<file path="src/rtl/risc_pkg.sv">
// Shared codes for the program-sequencing FSM and the memory arbiter.
package risc_pkg;

    localparam logic [2:0] RESET_STATE = 3'd0;
    localparam logic [2:0] FETCH_INSTR = 3'd1;
    localparam logic [2:0] READ_OPS    = 3'd2;
    localparam logic [2:0] EXECUTE     = 3'd3;
    localparam logic [2:0] WRITEBACK   = 3'd4;

    localparam int REQ_IF  = 0;
    localparam int REQ_LS  = 1;
    localparam int REQ_DMA = 2;

    typedef enum logic [1:0] {
        ARB_IDLE    = 2'b00,
        ARB_BUSY    = 2'b01,
        ARB_RELEASE = 2'b10
    } arb_state_e;

endpackage

</file>
<file path="src/rtl/risc_prio_sel.sv">
// Combinational winner select: DMA starvation override, then state-dependent priority.
module risc_prio_sel
    import risc_pkg::*;
(
    input  logic [2:0] req_i,
    input  logic [2:0] cpu_state,
    input  logic       starve_hit,
    output logic [2:0] winner
);

    always_comb begin
        winner = 3'b000;
        if (starve_hit && req_i[REQ_DMA]) begin
            winner[REQ_DMA] = 1'b1;
        end else if (cpu_state == EXECUTE) begin
            // Loads/stores in flight outrank the next fetch during EXECUTE
            if      (req_i[REQ_LS])  winner[REQ_LS]  = 1'b1;
            else if (req_i[REQ_IF])  winner[REQ_IF]  = 1'b1;
            else if (req_i[REQ_DMA]) winner[REQ_DMA] = 1'b1;
        end else begin
            if      (req_i[REQ_IF])  winner[REQ_IF]  = 1'b1;
            else if (req_i[REQ_LS])  winner[REQ_LS]  = 1'b1;
            else if (req_i[REQ_DMA]) winner[REQ_DMA] = 1'b1;
        end
    end

endmodule

</file>
<file path="src/rtl/risc_mem_arbiter.sv">
// Three-way memory port arbiter (IF / LS / DMA) with timeout, abort and DMA anti-starvation.
module risc_mem_arbiter
    import risc_pkg::*;
#(
    parameter int TIMEOUT      = 15,
    parameter int STARVE_LIMIT = 4
) (
    input  logic       clk,
    input  logic       reset_n,
    input  logic [2:0] req_i,
    input  logic [2:0] cpu_state,
    input  logic       mem_rdy,
    output logic [2:0] gnt_o,
    output logic       mem_cs,
    output logic [2:0] done_o,
    output logic       timeout_o,
    output logic       busy_o
);

    arb_state_e state;
    logic [7:0] wait_cnt;
    logic [3:0] starve_cnt;
    logic [2:0] winner;
    logic       starve_hit;

    assign starve_hit = (starve_cnt >= 4'(STARVE_LIMIT));
    assign busy_o     = (state != ARB_IDLE);

    risc_prio_sel u_prio_sel (
        .req_i      (req_i),
        .cpu_state  (cpu_state),
        .starve_hit (starve_hit),
        .winner     (winner)
    );

    always_ff @(posedge clk or negedge reset_n) begin
        if (!reset_n) begin
            state      <= ARB_IDLE;
            gnt_o      <= 3'b000;
            mem_cs     <= 1'b0;
            done_o     <= 3'b000;
            timeout_o  <= 1'b0;
            wait_cnt   <= 8'd0;
            starve_cnt <= 4'd0;
        end else begin
            case (state)
                ARB_IDLE: begin
                    done_o    <= 3'b000;
                    timeout_o <= 1'b0;
                    if (req_i != 3'b000) begin
                        gnt_o    <= winner;
                        mem_cs   <= 1'b1;
                        wait_cnt <= 8'd0;
                        state    <= ARB_BUSY;
                        if (winner[REQ_DMA])
                            starve_cnt <= 4'd0;
                        else if (req_i[REQ_DMA] && starve_cnt != 4'hF)
                            starve_cnt <= starve_cnt + 4'd1;
                    end
                end
                ARB_BUSY: begin
                    // Completion outranks both withdrawal and timeout
                    if (mem_rdy) begin
                        done_o <= gnt_o;
                        gnt_o  <= 3'b000;
                        mem_cs <= 1'b0;
                        state  <= ARB_RELEASE;
                    end else if ((req_i & gnt_o) == 3'b000) begin
                        gnt_o  <= 3'b000;
                        mem_cs <= 1'b0;
                        state  <= ARB_RELEASE;
                    end else if (wait_cnt == 8'(TIMEOUT - 1)) begin
                        timeout_o <= 1'b1;
                        gnt_o     <= 3'b000;
                        mem_cs    <= 1'b0;
                        state     <= ARB_RELEASE;
                    end else begin
                        wait_cnt <= wait_cnt + 8'd1;
                    end
                end
                ARB_RELEASE: begin
                    done_o    <= 3'b000;
                    timeout_o <= 1'b0;
                    state     <= ARB_IDLE;
                end
                default: begin
                    gnt_o     <= 3'b000;
                    mem_cs    <= 1'b0;
                    done_o    <= 3'b000;
                    timeout_o <= 1'b0;
                    state     <= ARB_IDLE;
                end
            endcase
        end
    end

endmodule
</file>
<file path="config.mk">
export PLATFORM = asap7
export DESIGN_NAME = risc_mem_arbiter
export DESIGN_NICKNAME = d
export VERILOG_FILES = /design/src/rtl/risc_pkg.sv /design/src/rtl/risc_prio_sel.sv /design/src/rtl/risc_mem_arbiter.sv
export SDC_FILE = /design/constraint.sdc
export NUM_CORES = 1
export LEC_CHECK = 0
export ABC_AREA = 1
export BUFFER_PORTS_ARGS = -buffer_cell BUFx2_ASAP7_75t_R
export CORE_ASPECT_RATIO = 1.5
export CORE_MARGIN = 3
export CORE_UTILIZATION = 45
export CORNER = BC
export DETAILED_ROUTE_END_ITERATION = 10
export PLACE_DENSITY = 0.64
export SLEW_MARGIN = 15
export SYNTH_ARGS = -nofsm -noshare
export SYNTH_HDL_FRONTEND = slang
export SYNTH_HIERARCHICAL = 1
export SYNTH_MINIMUM_KEEP_SIZE = 0
export SYNTH_SLANG_ARGS = --single-unit
</file>
<file path="constraint.sdc">
# times in ps, capacitances in fF
create_clock -name clk -period 230 [get_ports clk]
set_input_delay 46 -clock clk [delete_from_list [all_inputs] [get_ports clk]]
set_output_delay 46 -clock clk [all_outputs]
set_load 5 [all_outputs]
</file>
==> reports/metrics.csv, run 1 <==
stage,metric,value,unit
routing,ANT nets after route,0,
placed_design,GPL Wtd Cong,0.483,
critical_path,CP Capture Type,register,
finish,NumNets Final,229,
critical_path,crit-path cells,"NAND2x1, NAND2x2, OAI21x1, INVx1, AOI21x1, OR2x2, NAND2x2",
synth,Mapped Area,22.7,um^2
synth,share of the synthesized area in the top cell type,0.368,
synth,Syn Inst Count,176,
floorplan,Die Width,11.8,um
global_routing,M4 Track Usage GR,0.0182,
global_routing,global route overflow,0,
critical_path,critical path's most frequent cell,NAND2x2,
critical_path,Crit Path Class,register to register,
synth,prevailing post-synth register cell,DFFASRHQNx1,
routing,first-pass detailed-route iteration total,2,
routing,DRT M2 WL,138,um
routing,Routed WL,436,um
clock_tree,Post-CTS Setup Bufs,0,
synth,cell with the most instances after synthesis,NAND2x1,
sta,WHS,14.5,ps
critical_path,Arrival @ worst endpoint,231,ps
sta,unrepaired setup endpoints after global routing,false,
global_routing,vias in the first global route,1559,
finish,FF+latch area,8.34,um^2
clock_tree,clk buf depth,2,
sta,max_slew headroom,0.728,
sta,setup_tns,0,ps
clock_tree,Worst-Skew Late Latency,36,ps
clock_tree,Post-CTS Resized,0,
clock_tree,"CTS clk-pin slew, worst paths",29,ps
synth,asr flop ratio synth,1.00,
global_routing,routing usage on M2,0.0562,
clock_tree,root buffer cell,BUFx2,
critical_path,Max stage delay on crit path,58,ps
floorplan,Die Height,14.7,um
synth,Synth area leader,DFFASRHQNx1,
routing,Vias,1534,
placed_design,Placed Cells,277,
power_and_ir_drop,worst vdd ir,0.00994,V
sta,Peak Freq,4890,MHz
clock_tree,H-tree Lvls,1,
critical_path,critical path required time,256,ps
clock_tree,TritonCTS clock tree,done,
floorplan,Core Footprint,47.9,um^2
sta,setup violators final,0,
floorplan,Initial Util,0.473,
global_routing,pin count of the biggest net entering global routing,23,
global_routing,GRT Util Overall,0.0322,
synth,"Avg Cell Area, Syn",0.129,um^2
sta,measured slew at the worst slew-check pin,87.1,ps
power_and_ir_drop,Pwr Total,717,uW
job,max cap viols,0,
finish,layout cell share with drive strength beyond 1,0.215,
synth,register area share after synthesis,0.368,
finish,ant diodes,0,
routing,Detail Route M3 WL,245,um
floorplan,die area,173,um^2
synth,unique cell type count in the Yosys netlist,22,
routing,DRC,0,
clock_tree,Hold Buf Count CTS,0,
critical_path,CP Max Fanout,8,
global_routing,GR peak layer,M3,
clock_tree,CTS buffer count,3,
routing,mean number of vias per cell,5.46,
synth,Yosys warning total,33,
synth,Commonest cells post-synth,"NAND2x1 (32), OAI21x1 (27), INVx1 (26)",
sta,skew final,3.14,ps
global_routing,first-pass GRT wire length,718,um
sta,Final Slew Violations,0,
synth,Yosys reg bits,22,
sta,Final Hold Vio Count,0,
finish,post-route insts no fill,281,
run_status,outcome,"finished, final reports clean",
critical_path,crit start category,register,
sta,min Tclk post-route,205,ps
critical_path,Worst path slowest cell,DFFASRHQNx1,
sta,final period utilization,0.889,
finish,area grow syn2layout,19.6,%
floorplan,Ports,18,
synth,"top cells by area, synth","DFFASRHQNx1 (37%), OAI21x1 (14%), NAND2x1 (12%)",
finish,multi-input logic area,12.7,um^2
routing,M4 routed WL,40,um
power_and_ir_drop,pwr dens,26500,nW/um^2
hold_path,Worst Hold Class,input port to asynchronous set/reset pin,
floorplan,Rows,31,
routing,wire per inst,1.55,um
power_and_ir_drop,Leak,0.0128,uW
placed_design,hpwl dp,365,um
placed_design,port bufs,17,
clock_tree,Clock Sinks,22,
global_routing,M3 global-route usage,0.0712,
placed_design,post-place setup slack,27.7,ps
sta,Final WS setup,25.4,ps
finish,fill count,281,
routing,initial drt markers,27,
[power breakdown]
group          internal, uW  switching [uW]  total [uW]
Combinational           134             285         419
Sequential              165            49.9         215
Clock                  37.4            45.7        83.1
Total                   337             380         717
[per-stage QoR]
step	cell area, um^2	utilization
after detailed placement	26.7	0.558
after global routing	27.1	0.566
after CTS	27.1	0.566
final	27.1	0.566
after floorplan	23.6	-
after global placement	26.7	0.558
[cell families after synthesis]
| logic type | synth area share |
|---|---|
| and+or+nand+nor | 0.297 |
| AOI/OAI and AO/OA | 0.248 |
| buffers and inverters | 0.0701 |
| DFF | 0.368 |
| xor gates and xnor gates | 0.0142 |
| other | 0.00193 |
[critical path: cells and delay by family (launching register included)]
| kind | cells | cell delay, ps |
|---|---|---|
| AND/OR/NAND/NOR | 4 | 67 |
| flip-flops | 1 | 58 |
| AO/OA/AOI/OAI | 2 | 45 |
| buffers and inverters | 1 | 22 |
[flip-flops by register name, indices dropped and copies added, names as in the netlist]
register    cells
done_o          3
gnt_o           3
mem_cs          1
starve_cnt      4
state           2
timeout_o       1
wait_cnt        8
[per-layer routing]
| layer | vias up | share of wire |
|---|---|---|
| M5 | 0 | 0.025 |
| M2 | 864 | 0.32 |
| M6 | 0 | 0 |
| M3 | 38 | 0.56 |
| M4 | 11 | 0.092 |
| M7 | - | 0 |
| M1 | 621 | - |
[layout make-up]
| class | count | share of cell area |
|---|---|---|
| Multi-Input combinational cell | 120 | 0.468 |
| Tie cell | 22 | 0.0355 |
| Sequential cell | 22 | 0.308 |
| Tap cell | 62 | 0.0667 |
| Inverter | 32 | 0.0554 |
| Timing Repair Buffer | 19 | 0.0522 |
| Clock buffer | 4 | 0.0145 |
[path summary, 6_finish.rpt]
path,start,endpoint,slack (ps),depth (start not counted)
max,starve_cnt[3]$_DFFE_PN0P_,starve_cnt[3]$_DFFE_PN0P_,25,7
min,reset_n,wait_cnt[6]$_DFFE_PN0P_,14,1
max reg2reg,starve_cnt[3]$_DFFE_PN0P_,starve_cnt[3]$_DFFE_PN0P_,25,7
min reg2reg,mem_cs$_DFFE_PN0P_,mem_cs$_DFFE_PN0P_,41,1
max in group asynchronous,reset_n,starve_cnt[3]$_DFFE_PN0P_,197,1
min in group clk,req_i[1],gnt_o[0]$_DFFE_PN0P_,34,4
[placed cells by master (no fill, tap or decap), drive strengths merged]
| cell type | synthesis | routed |
|---|---|---|
| OR2 | 1 | 1 |
| INV | 32 | 32 |
| AND3 | 6 | 6 |
| AO21 | 10 | 10 |
| NOR3 | 1 | 1 |
| NOR2 | 13 | 13 |
| NAND2 | 37 | 37 |
| AOI21 | 10 | 10 |
| OR4 | 1 | 1 |
| NAND3 | 4 | 4 |
| OAI21 | 27 | 27 |
| BUF | 1 | 23 |
| AO31 | 1 | 1 |
| XOR2 | 2 | 2 |
| TIEHI | 1 | 22 |
| OA21 | 2 | 2 |
| DFFASRHQN | 22 | 22 |
| AND2 | 5 | 5 |
Power figures use the tool's default switching activity.
==> run 2: changes to the inputs <==
--- a/config.mk
+++ b/config.mk
@@ -11,6 +11,7 @@
 export CORE_MARGIN = 3
 export CORE_UTILIZATION = 45
 export CORNER = BC
+export CTS_BUF_LIST = BUFx16f_ASAP7_75t_R
 export DETAILED_ROUTE_END_ITERATION = 10
 export PLACE_DENSITY = 0.64
 export SLEW_MARGIN = 15
==> run 2 against run 1 <==
Against the previous run:
- cell count is the same
- via count increased by 0.59%
- total power up 13%
- global-route usage stayed put
==> reports/metrics.csv, run 2 (synthesis results as in run 1) <==
stage,metric,value,unit
critical_path,Arrival @ worst endpoint,219,ps
clock_tree,clk buf depth,2,
finish,NumNets Final,229,
job,max cap viols,0,
sta,max_slew headroom,0.734,
clock_tree,"CTS clk-pin slew, worst paths",9,ps
finish,fin util,0.579,
global_routing,pin count of the biggest net entering global routing,23,
placed_design,port bufs,17,
placed_design,hpwl dp,365,um
routing,ANT nets after route,0,
clock_tree,Post-CTS Setup Bufs,0,
power_and_ir_drop,Pwr Total,813,uW
floorplan,Rows,31,
clock_tree,TritonCTS clock tree,done,
routing,DRC,0,
floorplan,Ports,18,
placed_design,GPL Wtd Cong,0.483,
sta,Peak Freq,4930,MHz
global_routing,GRT Util Overall,0.0322,
routing,mean number of vias per cell,5.49,
critical_path,Crit path max-delay family,simple AND/OR/NAND/NOR gates,
clock_tree,H-tree Lvls,1,
routing,Detail Route M3 WL,241,um
global_routing,first-pass GRT wire length,718,um
routing,first-pass detailed-route iteration total,2,
routing,initial drt markers,20,
floorplan,die area,173,um^2
hold_path,Worst Hold Class,input port to asynchronous set/reset pin,
critical_path,critical path required time,246,ps
critical_path,Worst path slowest cell,DFFASRHQNx1,
power_and_ir_drop,Leak,0.0135,uW
clock_tree,CTS buffer count,3,
floorplan,Die Height,14.7,um
finish,"commonest cells after routing, fill and taps aside","NAND2x1 (32), OAI21x1 (27), INVx1 (26)",
sta,measured slew at the worst slew-check pin,85.1,ps
sta,setup_tns,0,ps
routing,DRT M2 WL,140,um
critical_path,CP bufs+invs,1,
critical_path,Max stage delay on crit path,53,ps
routing,M4 routed WL,41,um
clock_tree,Clock Sinks,22,
routing,Routed WL,434,um
finish,"most common cell after layout, fill and taps aside",NAND2x1,
critical_path,crit start category,register,
clock_tree,root buffer cell,BUFx16f,
power_and_ir_drop,worst vdd ir,0.0104,V
finish,ant diodes,0,
sta,Final WS setup,27.3,ps
run_status,outcome,"finished, final reports clean",
routing,wire per inst,1.54,um
floorplan,Core Footprint,47.9,um^2
sta,Final Slew Violations,0,
routing,Vias,1543,
finish,max reg flops,8,
placed_design,post-place setup slack,27.7,ps
sta,skew final,1.87,ps
global_routing,vias in the first global route,1563,
critical_path,Crit Path Class,register to register,
sta,min Tclk post-route,203,ps
clock_tree,Worst-Skew Late Latency,29,ps
sta,final period utilization,0.881,
floorplan,Die Width,11.8,um
sta,WHS,26.0,ps
sta,Final Hold Vio Count,0,
clock_tree,Hold Buf Count CTS,0,
sta,setup violators final,0,
critical_path,crit-path cells,"NAND2x1, NAND2x2, OAI21x1, INVx1, AOI21x1, OR2x2, NAND2x2",
global_routing,global route overflow,0,
finish,FF+latch area,8.34,um^2
critical_path,CP Capture Type,register,
finish,layout cell share with drive strength beyond 1,0.215,
finish,Largest Register,wait_cnt,
critical_path,CP Max Fanout,8,
sta,unrepaired setup endpoints after global routing,false,
finish,area grow syn2layout,22.4,%
critical_path,critical path's most frequent cell,NAND2x2,
finish,multi-input logic area,12.7,um^2
finish,Largest regs,"wait_cnt: 8 flops, starve_cnt: 4 flops",
floorplan,Initial Util,0.473,
power_and_ir_drop,pwr dens,29300,nW/um^2
clock_tree,Post-CTS Resized,0,
finish,fill count,279,
## run 2: cell count changes in the layout (fill, tap and decap cells not counted), sizes merged
cell  delta
BUF      -1
INV      +1
## run 2: worst reg2reg max path: cells and delay by family (launching register included)
kind                   cells  stage delay [ps]
buffers and inverters      1               22
AND/OR/NAND/NOR            4               69
AO/OA/AOI/OAI              2               46
flip-flops                 1               53
## run 2: path summary, 6_finish.rpt
check,slack (ps),startpoint,depth (start not counted),end
setup / recovery,27,starve_cnt[3]$_DFFE_PN0P_,7,starve_cnt[3]$_DFFE_PN0P_
hold / removal,26,reset_n,1,wait_cnt[6]$_DFFE_PN0P_
setup reg to reg,27,starve_cnt[3]$_DFFE_PN0P_,7,starve_cnt[3]$_DFFE_PN0P_
hold reg to reg,40,mem_cs$_DFFE_PN0P_,1,mem_cs$_DFFE_PN0P_
max in group asynchronous,187,reset_n,1,wait_cnt[3]$_DFFE_PN0P_
min in group clk,40,mem_cs$_DFFE_PN0P_,1,mem_cs$_DFFE_PN0P_
## run 2: routing by layer
metal  up-vias  share of wire  track usage
M7           -              0            0
M6           0              0            0
M5           0          0.025       0.0102
M4          11          0.094       0.0189
M3          43           0.56       0.0722
M2         868           0.32       0.0544
M1         621              -            -
## run 2: cell type report
type,instances,share of cell area
well taps,62,0.0652
multi-input cells,120,0.457
clock inverters,1,0.00210
flip-flops and latches,22,0.301
clock buffers,3,0.0347
repair buffers,19,0.0510
inverters,32,0.0542
tie cells,22,0.0347
## run 2: per-stage QoR
| step | area (um^2) | std cells |
|---|---|---|
| 6_report | 27.7 | 281 |
| 3_5_place_dp | 26.7 | 277 |
| 5_1_grt | 27.7 | 281 |
| 3_3_place_gp | 26.7 | 277 |
| 2_1_floorplan | 23.6 | 197 |
| 4_1_cts | 27.7 | 281 |
## run 2: where the power goes
group / internal, uW / switching [uW] / total [uW]
clock: 120 / 56.3 / 177
combinational: 134 / 284 / 419
sequential: 167 / 50.0 / 217
total: 422 / 391 / 813
